## config.mk

```make
export PLATFORM = ihp-sg13g2
export DESIGN_NAME = inject_ctrl_flat
export DESIGN_NICKNAME = d
export VERILOG_FILES = /design/src/rtl/inject_ctrl_if.sv /design/src/rtl/inject_ctrl.sv /design/src/flat_wrapper.sv
export SDC_FILE = /design/constraint.sdc
export NUM_CORES = 1
export LEC_CHECK = 0
export BUFFER_PORTS_ARGS = -buffer_cell sg13g2_buf_2
export CORE_MARGIN = 18
export CORE_UTILIZATION = 45
export CTS_CLUSTER_DIAMETER = 50
export DETAILED_ROUTE_END_ITERATION = 10
export PLACE_DENSITY = 0.69
export SLEW_MARGIN = 20
export SYNTH_ARGS = -nofsm -noshare
export SYNTH_HDL_FRONTEND = slang
export SYNTH_SLANG_ARGS = --single-unit
```

## constraint.sdc

```tcl
create_clock -name clk -period 0.9 [get_ports clk]
set_input_delay 0.045 -clock clk [delete_from_list [all_inputs] [get_ports clk]]
set_output_delay 0.045 -clock clk [all_outputs]
set_load 0.01 [all_outputs]
```

## src/rtl/inject_ctrl_if.sv

```systemverilog
// Local-core injection port of a mesh router: header offer, link slot occupancy,
// injection report and controller status.
interface inject_ctrl_if;
  logic       req_valid;
  logic [5:0] req_addr;
  logic       req_ready;
  logic [3:0] slot_busy;
  logic       inj_valid;
  logic [3:0] inj_slot;
  logic [5:0] inj_addr;
  logic [4:0] inj_dir;
  logic       starve;
  logic [2:0] fifo_count;

  // Core/link side: offers headers and reports slot occupancy.
  modport master (
    output req_valid, req_addr, slot_busy,
    input  req_ready, inj_valid, inj_slot, inj_addr, inj_dir, starve, fifo_count
  );

  // Injection controller side.
  modport slave (
    input  req_valid, req_addr, slot_busy,
    output req_ready, inj_valid, inj_slot, inj_addr, inj_dir, starve, fifo_count
  );
endinterface

```

## src/rtl/inject_ctrl.sv

```systemverilog
// Router injection controller: queues local packet headers, injects the head onto
// a free link slot chosen round-robin, computes XY route and flags starvation.
module inject_ctrl #(
  parameter int unsigned DEPTH        = 4,
  parameter int unsigned STARVE_LIMIT = 8,
  parameter logic [2:0]  LOCAL_ROW    = 3'd4,
  parameter logic [2:0]  LOCAL_COL    = 3'd4
) (
  input  logic          clk,
  input  logic          rst_n,
  inject_ctrl_if.slave  bus
);

  localparam int unsigned PTR_W = (DEPTH > 1) ? $clog2(DEPTH) : 1;
  localparam int unsigned CNT_W = $clog2(STARVE_LIMIT + 1);
  localparam logic [2:0]       DEPTH_C  = 3'(DEPTH);
  localparam logic [PTR_W-1:0] PTR_LAST = PTR_W'(DEPTH - 1);
  localparam logic [CNT_W-1:0] LIMIT_C  = CNT_W'(STARVE_LIMIT);

  typedef enum logic [1:0] {IDLE, PEND, STARVE} state_t;

  state_t           state_q, state_d;
  logic [5:0]       mem [DEPTH];
  logic [PTR_W-1:0] wr_ptr_q, rd_ptr_q;
  logic [2:0]       count_q, count_d;
  logic [1:0]       rr_ptr_q;
  logic [CNT_W-1:0] starve_cnt_q, starve_cnt_d;

  logic             req_ready;
  logic             push, pop, all_busy;
  logic [5:0]       head_addr;
  logic [7:0]       free2;
  logic [3:0]       free_rot;
  logic [1:0]       offset, sel_idx;
  logic [3:0]       sel_onehot;

  logic             inj_valid_q;
  logic [3:0]       inj_slot_q;
  logic [5:0]       inj_addr_q;
  logic [4:0]       inj_dir_q;

  function automatic logic [4:0] route(input logic [5:0] addr);
    logic [2:0] row, col;
    row = addr[5:3];
    col = addr[2:0];
    if (col > LOCAL_COL)      return 5'b00001;
    else if (col < LOCAL_COL) return 5'b00010;
    else if (row > LOCAL_ROW) return 5'b00100;
    else if (row < LOCAL_ROW) return 5'b01000;
    else                      return 5'b10000;
  endfunction

  function automatic logic [PTR_W-1:0] ptr_inc(input logic [PTR_W-1:0] p);
    return (p == PTR_LAST) ? '0 : p + 1'b1;
  endfunction

  assign all_busy  = (bus.slot_busy == 4'b1111);
  assign req_ready = (count_q < DEPTH_C) && (state_q != STARVE);
  assign push      = bus.req_valid && req_ready;
  assign pop       = (count_q != 3'd0) && !all_busy;
  assign head_addr = mem[rd_ptr_q];

  // Rotate the free mask so bit 0 is the slot at rr_ptr; lowest set bit wins.
  assign free2    = {~bus.slot_busy, ~bus.slot_busy};
  assign free_rot = free2[rr_ptr_q +: 4];

  // NOTE: every always_comb output gets a default before any branch, so no latch is inferred.
  always_comb begin
    offset = 2'd0;
    for (int k = 3; k >= 0; k--) begin
      if (free_rot[k]) offset = 2'(k);
    end
  end

  assign sel_idx    = rr_ptr_q + offset;
  assign sel_onehot = 4'b0001 << sel_idx;

  always_comb begin
    count_d = count_q;
    case ({push, pop})
      2'b10:   count_d = count_q + 3'd1;
      2'b01:   count_d = count_q - 3'd1;
      default: count_d = count_q;
    endcase
  end

  // Blocked cycles only accrue while something waits and no slot is free.
  always_comb begin
    starve_cnt_d = starve_cnt_q;
    if (count_q == 3'd0 || pop)
      starve_cnt_d = '0;
    else if (all_busy && starve_cnt_q != LIMIT_C)
      starve_cnt_d = starve_cnt_q + 1'b1;
  end

  always_comb begin
    state_d = state_q;
    case (state_q)
      IDLE:    if (push) state_d = PEND;
      PEND:    if (pop && count_d == 3'd0)      state_d = IDLE;
               else if (starve_cnt_d == LIMIT_C) state_d = STARVE;
      STARVE:  if (pop) state_d = (count_d == 3'd0) ? IDLE : PEND;
      default: state_d = IDLE;
    endcase
  end

  // NOTE: the packet storage has no reset; emptiness is tracked by count and pointers alone.
  always_ff @(posedge clk) begin
    if (push) mem[wr_ptr_q] <= bus.req_addr;
  end

  // NOTE: sequential state uses non-blocking assignments so all registers update together.
  always_ff @(posedge clk or negedge rst_n) begin
    if (!rst_n) begin
      state_q      <= IDLE;
      wr_ptr_q     <= '0;
      rd_ptr_q     <= '0;
      count_q      <= 3'd0;
      rr_ptr_q     <= 2'd0;
      starve_cnt_q <= '0;
      inj_valid_q  <= 1'b0;
      inj_slot_q   <= 4'd0;
      inj_addr_q   <= 6'd0;
      inj_dir_q    <= 5'd0;
    end else begin
      state_q      <= state_d;
      count_q      <= count_d;
      starve_cnt_q <= starve_cnt_d;
      inj_valid_q  <= pop;
      inj_slot_q   <= pop ? sel_onehot : 4'd0;
      inj_dir_q    <= pop ? route(head_addr) : 5'd0;
      if (push) wr_ptr_q <= ptr_inc(wr_ptr_q);
      if (pop) begin
        rd_ptr_q   <= ptr_inc(rd_ptr_q);
        rr_ptr_q   <= sel_idx + 2'd1;
        inj_addr_q <= head_addr;
      end
    end
  end

  assign bus.req_ready  = req_ready;
  assign bus.inj_valid  = inj_valid_q;
  assign bus.inj_slot   = inj_slot_q;
  assign bus.inj_addr   = inj_addr_q;
  assign bus.inj_dir    = inj_dir_q;
  assign bus.starve     = (state_q == STARVE);
  assign bus.fifo_count = count_q;

endmodule

```

## src/flat_wrapper.sv

```systemverilog
// flat-port wrapper written by rule: the top's interface ports become plain ports
module inject_ctrl_flat 
#(
  parameter int unsigned DEPTH        = 4,
  parameter int unsigned STARVE_LIMIT = 8,
  parameter logic [2:0]  LOCAL_ROW    = 3'd4,
  parameter logic [2:0]  LOCAL_COL    = 3'd4
)
  (clk, rst_n, bus_req_valid, bus_req_addr, bus_slot_busy, bus_req_ready, bus_inj_valid, bus_inj_slot, bus_inj_addr, bus_inj_dir, bus_starve, bus_fifo_count);
  inject_ctrl_if bus_i ();
  input  logic clk;
  input  logic rst_n;
  input wire logic [$bits(bus_i.req_valid)-1:0] bus_req_valid;
  input wire logic [$bits(bus_i.req_addr)-1:0] bus_req_addr;
  input wire logic [$bits(bus_i.slot_busy)-1:0] bus_slot_busy;
  output wire logic [$bits(bus_i.req_ready)-1:0] bus_req_ready;
  output wire logic [$bits(bus_i.inj_valid)-1:0] bus_inj_valid;
  output wire logic [$bits(bus_i.inj_slot)-1:0] bus_inj_slot;
  output wire logic [$bits(bus_i.inj_addr)-1:0] bus_inj_addr;
  output wire logic [$bits(bus_i.inj_dir)-1:0] bus_inj_dir;
  output wire logic [$bits(bus_i.starve)-1:0] bus_starve;
  output wire logic [$bits(bus_i.fifo_count)-1:0] bus_fifo_count;
  assign bus_i.req_valid = bus_req_valid;
  assign bus_i.req_addr = bus_req_addr;
  assign bus_i.slot_busy = bus_slot_busy;
  assign bus_req_ready = bus_i.req_ready;
  assign bus_inj_valid = bus_i.inj_valid;
  assign bus_inj_slot = bus_i.inj_slot;
  assign bus_inj_addr = bus_i.inj_addr;
  assign bus_inj_dir = bus_i.inj_dir;
  assign bus_starve = bus_i.starve;
  assign bus_fifo_count = bus_i.fifo_count;
  inject_ctrl #(.DEPTH(DEPTH), .STARVE_LIMIT(STARVE_LIMIT), .LOCAL_ROW(LOCAL_ROW), .LOCAL_COL(LOCAL_COL)) u_core (.clk(clk), .rst_n(rst_n), .bus(bus_i));
endmodule
```

==> results.yml, run 1 <==
pwr:
  ir_drop_mv: 14.0
  intPower_uw: 7320
  p_sw_uw: 2250
  total_power_uw: 9560
  p_leak_uw: 0.291
  p_seq_share_pct: 54.9
  p_clk_share_pct: 10.1
  swShare_pct: 23.5
  power_frac_comb_pct: 35.0
  p_per_area_mw_per_mm2: 1650
routing:
  drc: 0
  wl_per_cell_um: 22.4
  firstDrtPassIters: 4
  drt_wl_total_um: 7330
  drt-vias-per-instance: 5.45
  drtIter0Drc: 86
  top_layer: "Metal4"
  ant_nets: 0
  dr_wl_metal3_um: 3400
  wl_metal2_um: 3880
  vias: 1781
  wl_metal4_um: 61
clocking:
  cts_buffers: 9
  insertion_delay_ns: 0.24
  path_clk_slew_ns: 0.05
  clockRootBuffer: "buf_4"
  h-tree-depth: 3
  clkSinkCount: 55
  cts_tree: "done"
  cts_buffer_depth: 2
final_layout:
  multi_input_area_mm2: 0.00176
  final_util_pct: 58.9
  stdcell_count: 327
  insertedDiodeCount: 0
  n_fill_cell: 501
  drive_above_1_share_pct: 27.2
  fin_nets: 335
  regArea_mm2: 0.00271
  synthToLayoutAreaGrowth_pct: 27.9
synth:
  synth.area.top_cells: "dfrbpq_1 (60%), mux2_1 (13%), mux4_1 (5.1%)"
  synth_top_area_share_pct: 59.6
  synthFlopType: "dfrbpq_1"
  syn-instance-count: 202
  syn_area_mm2: 0.00452
  seq_area_frac_synth_pct: 59.6
  yosysUniqueCellTypes: 31
  syn_avg_cell_area_um2: 22.4
  yosysTopAreaCell: "dfrbpq_1"
  ys.warnings.count: 1
  ys_ff_latch: 55
timing:
  setup_ws_ns: -0.0325
  hold_viol_final: 0
  whs_ns: 0.0280
  grt_setup_unrepaired: "true"
  drv_fanout: 0
  timing.final.crit_share_pct: 104
  slew_headroom_pct: 91.7
  drv_slew: 0
  finalSetupViolCount: 12
  fmax_mhz: 1070
  tightest_slew_ns: 0.207
  clock_skew_ns: 0.00769
  finalCriticalPeriod_ns: 0.932
placement:
  dpl.hpwl_um: 5400
  dp_cells: 294
  port_buffers: 33
  routabilityCongestion: 0.454
critical_path:
  regToRegSetupSlack_ns: -0.03
  worstReg2RegStart: "u_core.bus.fifo_count[2]"
  arrival_ns: 1.04
  end_kind: "register"
  startpoint: "u_core.bus.fifo_count[2]"
  r2r_cells: 4
  start_kind: "register"
  crit_required_ns: 1.01
  crit_end: "u_core.rd_ptr_q[0]"
  r2r-end: "u_core.rd_ptr_q[0]"
  cp_max_fo: 5
  crit_type: "reg2reg"
grt:
  track_usage_pct: 5.66
  grt_pass1_vias: 1888
  antenna_found_initial: 0
  grt.overflow.total: 0
  grt_max_degree: 9
  grt_pass1_wl_um: 11600
floorplanning:
  io_pins: 34
  initial_core_util_pct: 46.1
  taps: 0
  dieArea_mm2: 0.0186
  die_h_um: 136
  core_mm2: 0.00981
  fp.dieW_um: 136
  row_count: 26
run_status:
  status: "finished, violations left"
  violations: "setup timing"
hold_path:
  hold_depth: 2
  min_path_type: "in2reg"
job:
  cap_violations: 0
-- logic make-up (layout without fill, tap and decap cells) --
| kind of cell | count (synthesis) | count (layout) | synth area share (%) |
|---|---|---|---|
| AO/OA/AOI/OAI | 24 | 24 | 5.26 |
| XOR/XNOR | 9 | 9 | 2.89 |
| buffers and inverters | 15 | 117 | 2.41 |
| flip-flops | 55 | 55 | 59.6 |
| multiplexers | 38 | 38 | 17.9 |
| other | 1 | 24 | 0.161 |
| AND/OR/NAND/NOR | 60 | 60 | 11.8 |
-- state kept, by name, summed over array words and instances, names as in the netlist --
name,flops
u_core.rd_ptr_q,2
u_core.wr_ptr_q,2
u_core.bus.fifo_count,3
u_core.mem,24
u_core.bus.inj_addr,6
u_core.bus.inj_dir,5
u_core.bus.inj_slot,4
u_core.rr_ptr_q,2
u_core.state_q,2
u_core.bus.inj_valid,1
u_core.starve_cnt_q,4
-- layout make-up --
type	instances	share of cell area [%]
tie	24	3.01
clock buffer	15	3.01
inverter	11	1.10
sequential	55	46.9
multi-input combinational	131	30.4
timing repair buffer	90	15.4
clock inverter	1	0.0942
-- stage by stage --
step | setup TNS, ns | area (µm²) | setup slack, ns
3_5_place_dp | -0.239 | 5350 | -0.0500
5_1_grt | -1.64 | 5780 | -0.101
3_3_place_gp | -0.154 | 5350 | -0.0229
6_report | -0.174 | 5780 | -0.0325
4_1_cts | -0.171 | 5620 | -0.0259
2_1_floorplan | -0.351 | 4700 | -0.0315
-- critical path, stage by stage (launching register included) --
cell and delay [ns]:
dfrbpq_2 0.20, or2_2 0.13, o21ai_1 0.16, buf_1 0.20, xnor2_1 0.12
-- cells in the final DEF, fill, tap and decap left out, types with 3 or more instances in the layout --
master,instances
nand2_2,4
a21oi_1,3
nor2_2,6
nand3_1,3
nor2b_1,5
buf_4,11
nor2_1,14
xnor2_1,8
nand4_1,3
nor3_1,5
a22oi_1,3
dlygate4sd3_1,4
buf_1,42
a21o_1,4
tiehi,24
nand2b_1,3
buf_2,41
inv_1,10
o21ai_1,12
mux4_1,6
dfrbpq_1,46
dfrbpq_2,9
mux2_1,32
nand2_1,7
buf_8,7
-- how the worst min path moves through the flow --
stage / end / from
2_1_floorplan: u_core.bus.fifo_count[0] / rst_n
3_3_place_gp: u_core.mem[3][4] / bus_req_addr[4]
3_5_place_dp: u_core.mem[3][4] / bus_req_addr[4]
4_1_cts: u_core.mem[3][3] / bus_req_addr[3]
5_1_grt: u_core.mem[1][3] / bus_req_addr[3]
6_report: u_core.mem[3][3] / bus_req_addr[3]
-- timing repair --
action                                  4_1_cts  5_1_grt
resized for setup                             7       18
setup buffers                                 7        6
endpoints found under the setup margin       19       45
pin swaps                                     7       13
hold buffers                                  1        3
endpoints found under the hold margin         1        4
-- synth_stat cells, drive strengths merged, types with 2 or more instances --
master	n
nand3	3
nor2	20
nor3	7
nand2b	4
and2	2
mux2	32
nor2b	6
nand2	11
nand4	3
buf	4
a22oi	3
mux4	6
a21o	4
a21oi	5
inv	11
dfrbpq	55
o21ai	12
xnor2	8
-- power groups by stage --
| stage | Combinational (µW) | Sequential [µW] | Clock (µW) |
|---|---|---|---|
| after global routing | 3630 | 5330 | 1110 |
| after detailed placement | 3010 | 5290 | 0 |
| after floorplan | 1870 | 5250 | 0 |
| after CTS | 3180 | 5250 | 1000 |
| after global placement | 2940 | 5300 | 0 |
| final | 3350 | 5250 | 966 |
-- routing by layer --
layer / vias to the layer above / GRT usage [%]
Metal1: 979 / -
Metal2: 793 / 13.6
Metal3: 9 / 9.48
Metal4: 0 / 0
Metal5: - / 0
(Power assumes the default switching activity.)
==> run 2: changes to the inputs <==
PLACE_DENSITY = 0.66   (was 0.69)
clock period = 1 ns   (was 0.9 ns; I/O delays follow)
==> run 2 against run 1 <==
Compared with the run above:
- the run now ends clean
- largest cell class unchanged
- largest power group unchanged
- total power fell by 15%
- worst hold slack better by 0.0047 ns
- sequential share of layout area increased by 2.2 points
- via count is 6.1% lower
- flip-flop and latch count unchanged
- worst setup slack gained 0.046 ns
- register-to-register slack better by 0.05 ns
==> results.yml, run 2 (synthesized netlist as in run 1, its figures left out) <==
run_status:
  status: "completed"
routing:
  wl_metal2_um: 3630
  wl_metal4_um: 93
  drt_wl_total_um: 6790
  drtIter0Drc: 70
  firstDrtPassIters: 4
  drc: 0
  ant_nets: 0
  drt-vias-per-instance: 5.48
  vias: 1672
  dr_wl_metal3_um: 3060
  wl_per_cell_um: 22.3
timing:
  tightest_slew_ns: 0.263
  timing.final.crit_share_pct: 98.6
  hold_viol_final: 0
  clock_skew_ns: 0.00634
  drv_fanout: 0
  finalCriticalPeriod_ns: 0.986
  slew_headroom_pct: 89.5
  finalSetupViolCount: 0
  grt_setup_unrepaired: "true"
  fmax_mhz: 1010
  drv_slew: 0
  tns_ns: 0
floorplanning:
  core_mm2: 0.00981
  initial_core_util_pct: 46.1
  row_count: 26
  dieArea_mm2: 0.0186
  die_h_um: 136
  taps: 0
  io_pins: 34
  fp.dieW_um: 136
final_layout:
  drive_above_1_share_pct: 22.6
  largest-register: "u_core.mem"
  insertedDiodeCount: 0
  layout_commonest_cell: "dfrbpq_1"
  n_fill_cell: 526
  synthToLayoutAreaGrowth_pct: 21.6
  layout_common_cells: "dfrbpq_1 (52), buf_2 (39), mux2_1 (32), buf_1 (28), tiehi (24)"
  fin_nets: 319
  largest_reg_flops: 24
clocking:
  h-tree-depth: 3
  cts_buffers: 9
  path_clk_slew_ns: 0.05
  cts_buffer_depth: 2
  clkSinkCount: 55
  clockRootBuffer: "buf_4"
  cts_tree: "done"
  insertion_delay_ns: 0.23
  cts_hold_buf: 0
critical_path:
  cp_max_fo: 7
  crit_required_ns: 1.11
  end_kind: "register"
  start_kind: "register"
  arrival_ns: 1.10
  crit_type: "reg2reg"
pwr:
  p_per_area_mw_per_mm2: 1480
  p_leak_uw: 0.301
  total_power_uw: 8140
  ir_drop_mv: 8.48
grt:
  track_usage_pct: 5.24
  busiest_layer: "Metal2"
  grt_pass1_wl_um: 10600
  grt_pass1_vias: 1767
  grt_max_degree: 9
  antenna_found_initial: 0
  groute.layer.metal3.usage_pct: 8.38
  grt.overflow.total: 0
  gr-usage-metal2_pct: 13.1
  metal4_usage_pct: 0
placement:
  port_buffers: 33
  routabilityCongestion: 0.454
  dpl.hpwl_um: 5000
hold_path:
  min_path_type: "in2reg"
job:
  cap_violations: 0
## run 2: changes by cell type in the layout (fill, tap and decap cells not counted), sizes merged
cell,before,now
dlygate4sd3,4,0
buf,101,83
## run 2: worst paths after layout
kind | endpoint | slack, ns | cells after the start | from
max in group asynchronous | u_core.bus.inj_dir[4] | 0.67 | 2 | rst_n
setup reg to reg | u_core.mem[2][0] | 0.01 | 6 | u_core.bus.fifo_count[2]
hold reg to reg | u_core.bus.inj_addr[2] | 0.32 | 1 | u_core.bus.inj_addr[2]
min in group asynchronous | u_core.bus.fifo_count[0] | 0.05 | 1 | rst_n
setup / recovery | u_core.mem[2][0] | 0.01 | 6 | u_core.bus.fifo_count[2]
hold / removal | u_core.mem[3][2] | 0.03 | 2 | bus_req_addr[2]
## run 2: worst max-delay path, stage by stage, from the launching register on
cell,delay (ns)
dfrbpq_2,0.20
nor2b_2,0.07
buf_2,0.09
nand2_2,0.10
nor3_2,0.14
buf_8,0.12
mux2_1,0.16
## run 2: final cells by class
class	count	area [µm²]	area share [%]
clock inverters	1	5.44	0.0990
flip-flops and latches	55	2700	49.1
clock buffers	9	131	2.38
repair buffers	74	704	12.8
inverters	11	61.7	1.12
tie cells	24	174	3.17
multi-input cells	131	1720	31.3
## run 2: what timing repair did
| action | CTS | global route |
|---|---|---|
| pin swaps | 1 | 5 |
| setup buffers | 4 | 8 |
| resized for setup | 1 | 11 |
| endpoints found under the setup margin | 20 | 27 |
## run 2: metrics by stage
step	hold WS (ns)	util (%)	std cells	setup slack (ns)	instance area [µm²]
floorplan	0.147	-	225	0.0428	4690
global placement	0.269	53.2	284	0.00557	5220
detailed placement	0.270	53.2	284	-0.0399	5220
CTS	0.0202	55.0	298	0.00845	5400
global route	0.00990	56.0	305	-0.0446	5500
finish	0.0327	56.0	305	0.0136	5500
## run 2: power breakdown
group	internal, µW	switching (µW)
sequential	4340	346
combinational	1630	1060
clock	335	435
total	6300	1840
## run 2: per-layer routing
metal / part of all wire, % / vias to the layer above
Metal1: - / 935
Metal2: 53 / 718
Metal3: 45 / 17
Metal4: 1.4 / 2
Metal5: 0.074 / -
==> run 3: changes to the inputs <==
MAX_ROUTING_LAYER = Metal4   (was unset)
==> run 3 against run 2 <==
Compared with the run above:
- cell area did not move
- sequential share of layout area did not move
- global-route usage rose by 2.1 points
- clock skew fell by 0.00099 ns
- critical path depth did not move
- combinational power barely moved
- first-iteration DRC count fell by 16%
- non-clock buffer count did not move
- fmax barely moved
- clock power barely moved
- routed wire length barely moved
- flip-flop and latch count did not move
- critical endpoint unchanged
- largest power group unchanged
==> results.yml, run 3 (synthesized netlist as in run 1, its figures left out) <==
timing:
  finalSetupViolCount: 0
  hold_viol_final: 0
  fmax_mhz: 1010
  clock_skew_ns: 0.00536
  grt_setup_unrepaired: "true"
  drv_fanout: 0
  whs_ns: 0.0337
  tns_ns: 0
  drv_slew: 0
  finalCriticalPeriod_ns: 0.986
  tightest_slew_ns: 0.259
  slew_headroom_pct: 89.7
  timing.final.crit_share_pct: 98.6
clocking:
  path_clk_slew_ns: 0.05
  cts_hold_buf: 0
  cts_buffers: 9
  insertion_delay_ns: 0.23
  cts_tree: "done"
  h-tree-depth: 3
  clockRootBuffer: "buf_4"
  cts_buffer_depth: 2
  clkSinkCount: 55
floorplanning:
  fp.dieW_um: 136
  io_pins: 34
  die_h_um: 136
  initial_core_util_pct: 46.1
  taps: 0
  core_mm2: 0.00981
  dieArea_mm2: 0.0186
  row_count: 26
critical_path:
  critPathMaxStageDelay_ns: 0.20
  worstPathCellList: "nor2b_2, buf_2, nand2_2, nor3_2, buf_8, mux2_1"
  crit_required_ns: 1.11
  cp_slowest_cell: "dfrbpq_2"
  cp_max_fo: 7
  arrival_ns: 1.10
  crit_type: "reg2reg"
  start_kind: "register"
  end_kind: "register"
run_status:
  status: "completed"
placement:
  port_buffers: 33
  dpl.hpwl_um: 5000
  routabilityCongestion: 0.558
  dpl_cell_area_mm2: 0.00522
routing:
  ant_nets: 0
  vias: 1657
  drtIter0Drc: 59
  drc: 0
  wl_per_cell_um: 22.2
  drt_wl_total_um: 6780
  firstDrtPassIters: 4
  drt-vias-per-instance: 5.43
job:
  cap_violations: 0
final_layout:
  layout_commonest_cell: "dfrbpq_1"
  design_area_mm2: 0.00550
  drive_above_1_share_pct: 22.6
  largest_reg_flops: 24
  synthToLayoutAreaGrowth_pct: 21.6
  n_fill_cell: 526
  layout_common_cells: "dfrbpq_1 (52), buf_2 (39), mux2_1 (32), buf_1 (28), tiehi (24)"
  insertedDiodeCount: 0
  largest-register: "u_core.mem"
  fin_nets: 319
pwr:
  p_leak_uw: 0.301
  ir_drop_mv: 8.52
  p_per_area_mw_per_mm2: 1480
  total_power_uw: 8140
grt:
  grt_max_degree: 9
  grt_pass1_vias: 1778
  track_usage_pct: 7.29
  antenna_found_initial: 0
  grt.overflow.total: 0
  grt_pass1_wl_um: 10600
hold_path:
  min_path_type: "in2reg"
[run 3: cell counts in the layout (fill, tap and decap cells not counted)]
Identical to the previous run, type by type.
[run 3: routing by layer]
layer	vias up	track usage (%)	wire, µm
Metal5	-	-	0
Metal4	0	0	38
Metal3	8	8.33	3030
Metal2	712	13.2	3710
Metal1	937	-	-
[run 3: final timing paths]
check / slack [ns] / from / end / cells after the start
worst max-delay path: 0.01 / u_core.bus.fifo_count[2] / u_core.mem[2][0] / 6
worst min-delay path: 0.03 / bus_req_addr[2] / u_core.mem[3][2] / 2
worst max register to register: 0.01 / u_core.bus.fifo_count[2] / u_core.mem[2][0] / 6
worst min register to register: 0.32 / u_core.bus.inj_addr[2] / u_core.bus.inj_addr[2] / 1
max in group asynchronous: 0.66 / rst_n / u_core.bus.inj_addr[3] / 2
min in group asynchronous: 0.05 / rst_n / u_core.bus.fifo_count[0] / 1
[run 3: power by group]
| group | switching [µW] | total, µW | internal (µW) |
|---|---|---|---|
| registers | 343 | 4680 | 4340 |
| clock network | 438 | 773 | 335 |
| logic | 1060 | 2680 | 1630 |
| total | 1840 | 8140 | 6300 |
[run 3: worst max-delay path: cells and delay by family (launching register included)]
family                 cells  cell delay (ns)
AND/OR/NAND/NOR            3             0.31
buffers and inverters      2             0.21
flip-flops                 1             0.20
multiplexers               1             0.16
[run 3: what timing repair did]
| item | 4_1_cts | 5_1_grt |
|---|---|---|
| setup buffers | 4 | 8 |
| hold endpoints to repair | 0 | 0 |
| endpoints found under the setup margin | 20 | 27 |
| pin swaps | 1 | 5 |
| resized for setup | 1 | 11 |
[run 3: final cells by class]
type / count / area (µm²) / share of cell area, %
sequential: 55 / 2700 / 49.1
multi-input combinational: 131 / 1720 / 31.3
timing repair buffer: 74 / 704 / 12.8
tie: 24 / 174 / 3.17
clock buffer: 9 / 131 / 2.38
inverter: 11 / 61.7 / 1.12
clock inverter: 1 / 5.44 / 0.0990
[run 3: stage by stage]
stage / cells / setup WS, ns / util (%)
6_report: 305 / 0.0142 / 56.0
5_1_grt: 305 / -0.0447 / 56.0
4_1_cts: 298 / 0.00845 / 55.0
3_5_place_dp: 284 / -0.0399 / 53.2
3_3_place_gp: 284 / 0.00557 / 53.2
2_1_floorplan: 225 / 0.0428 / -
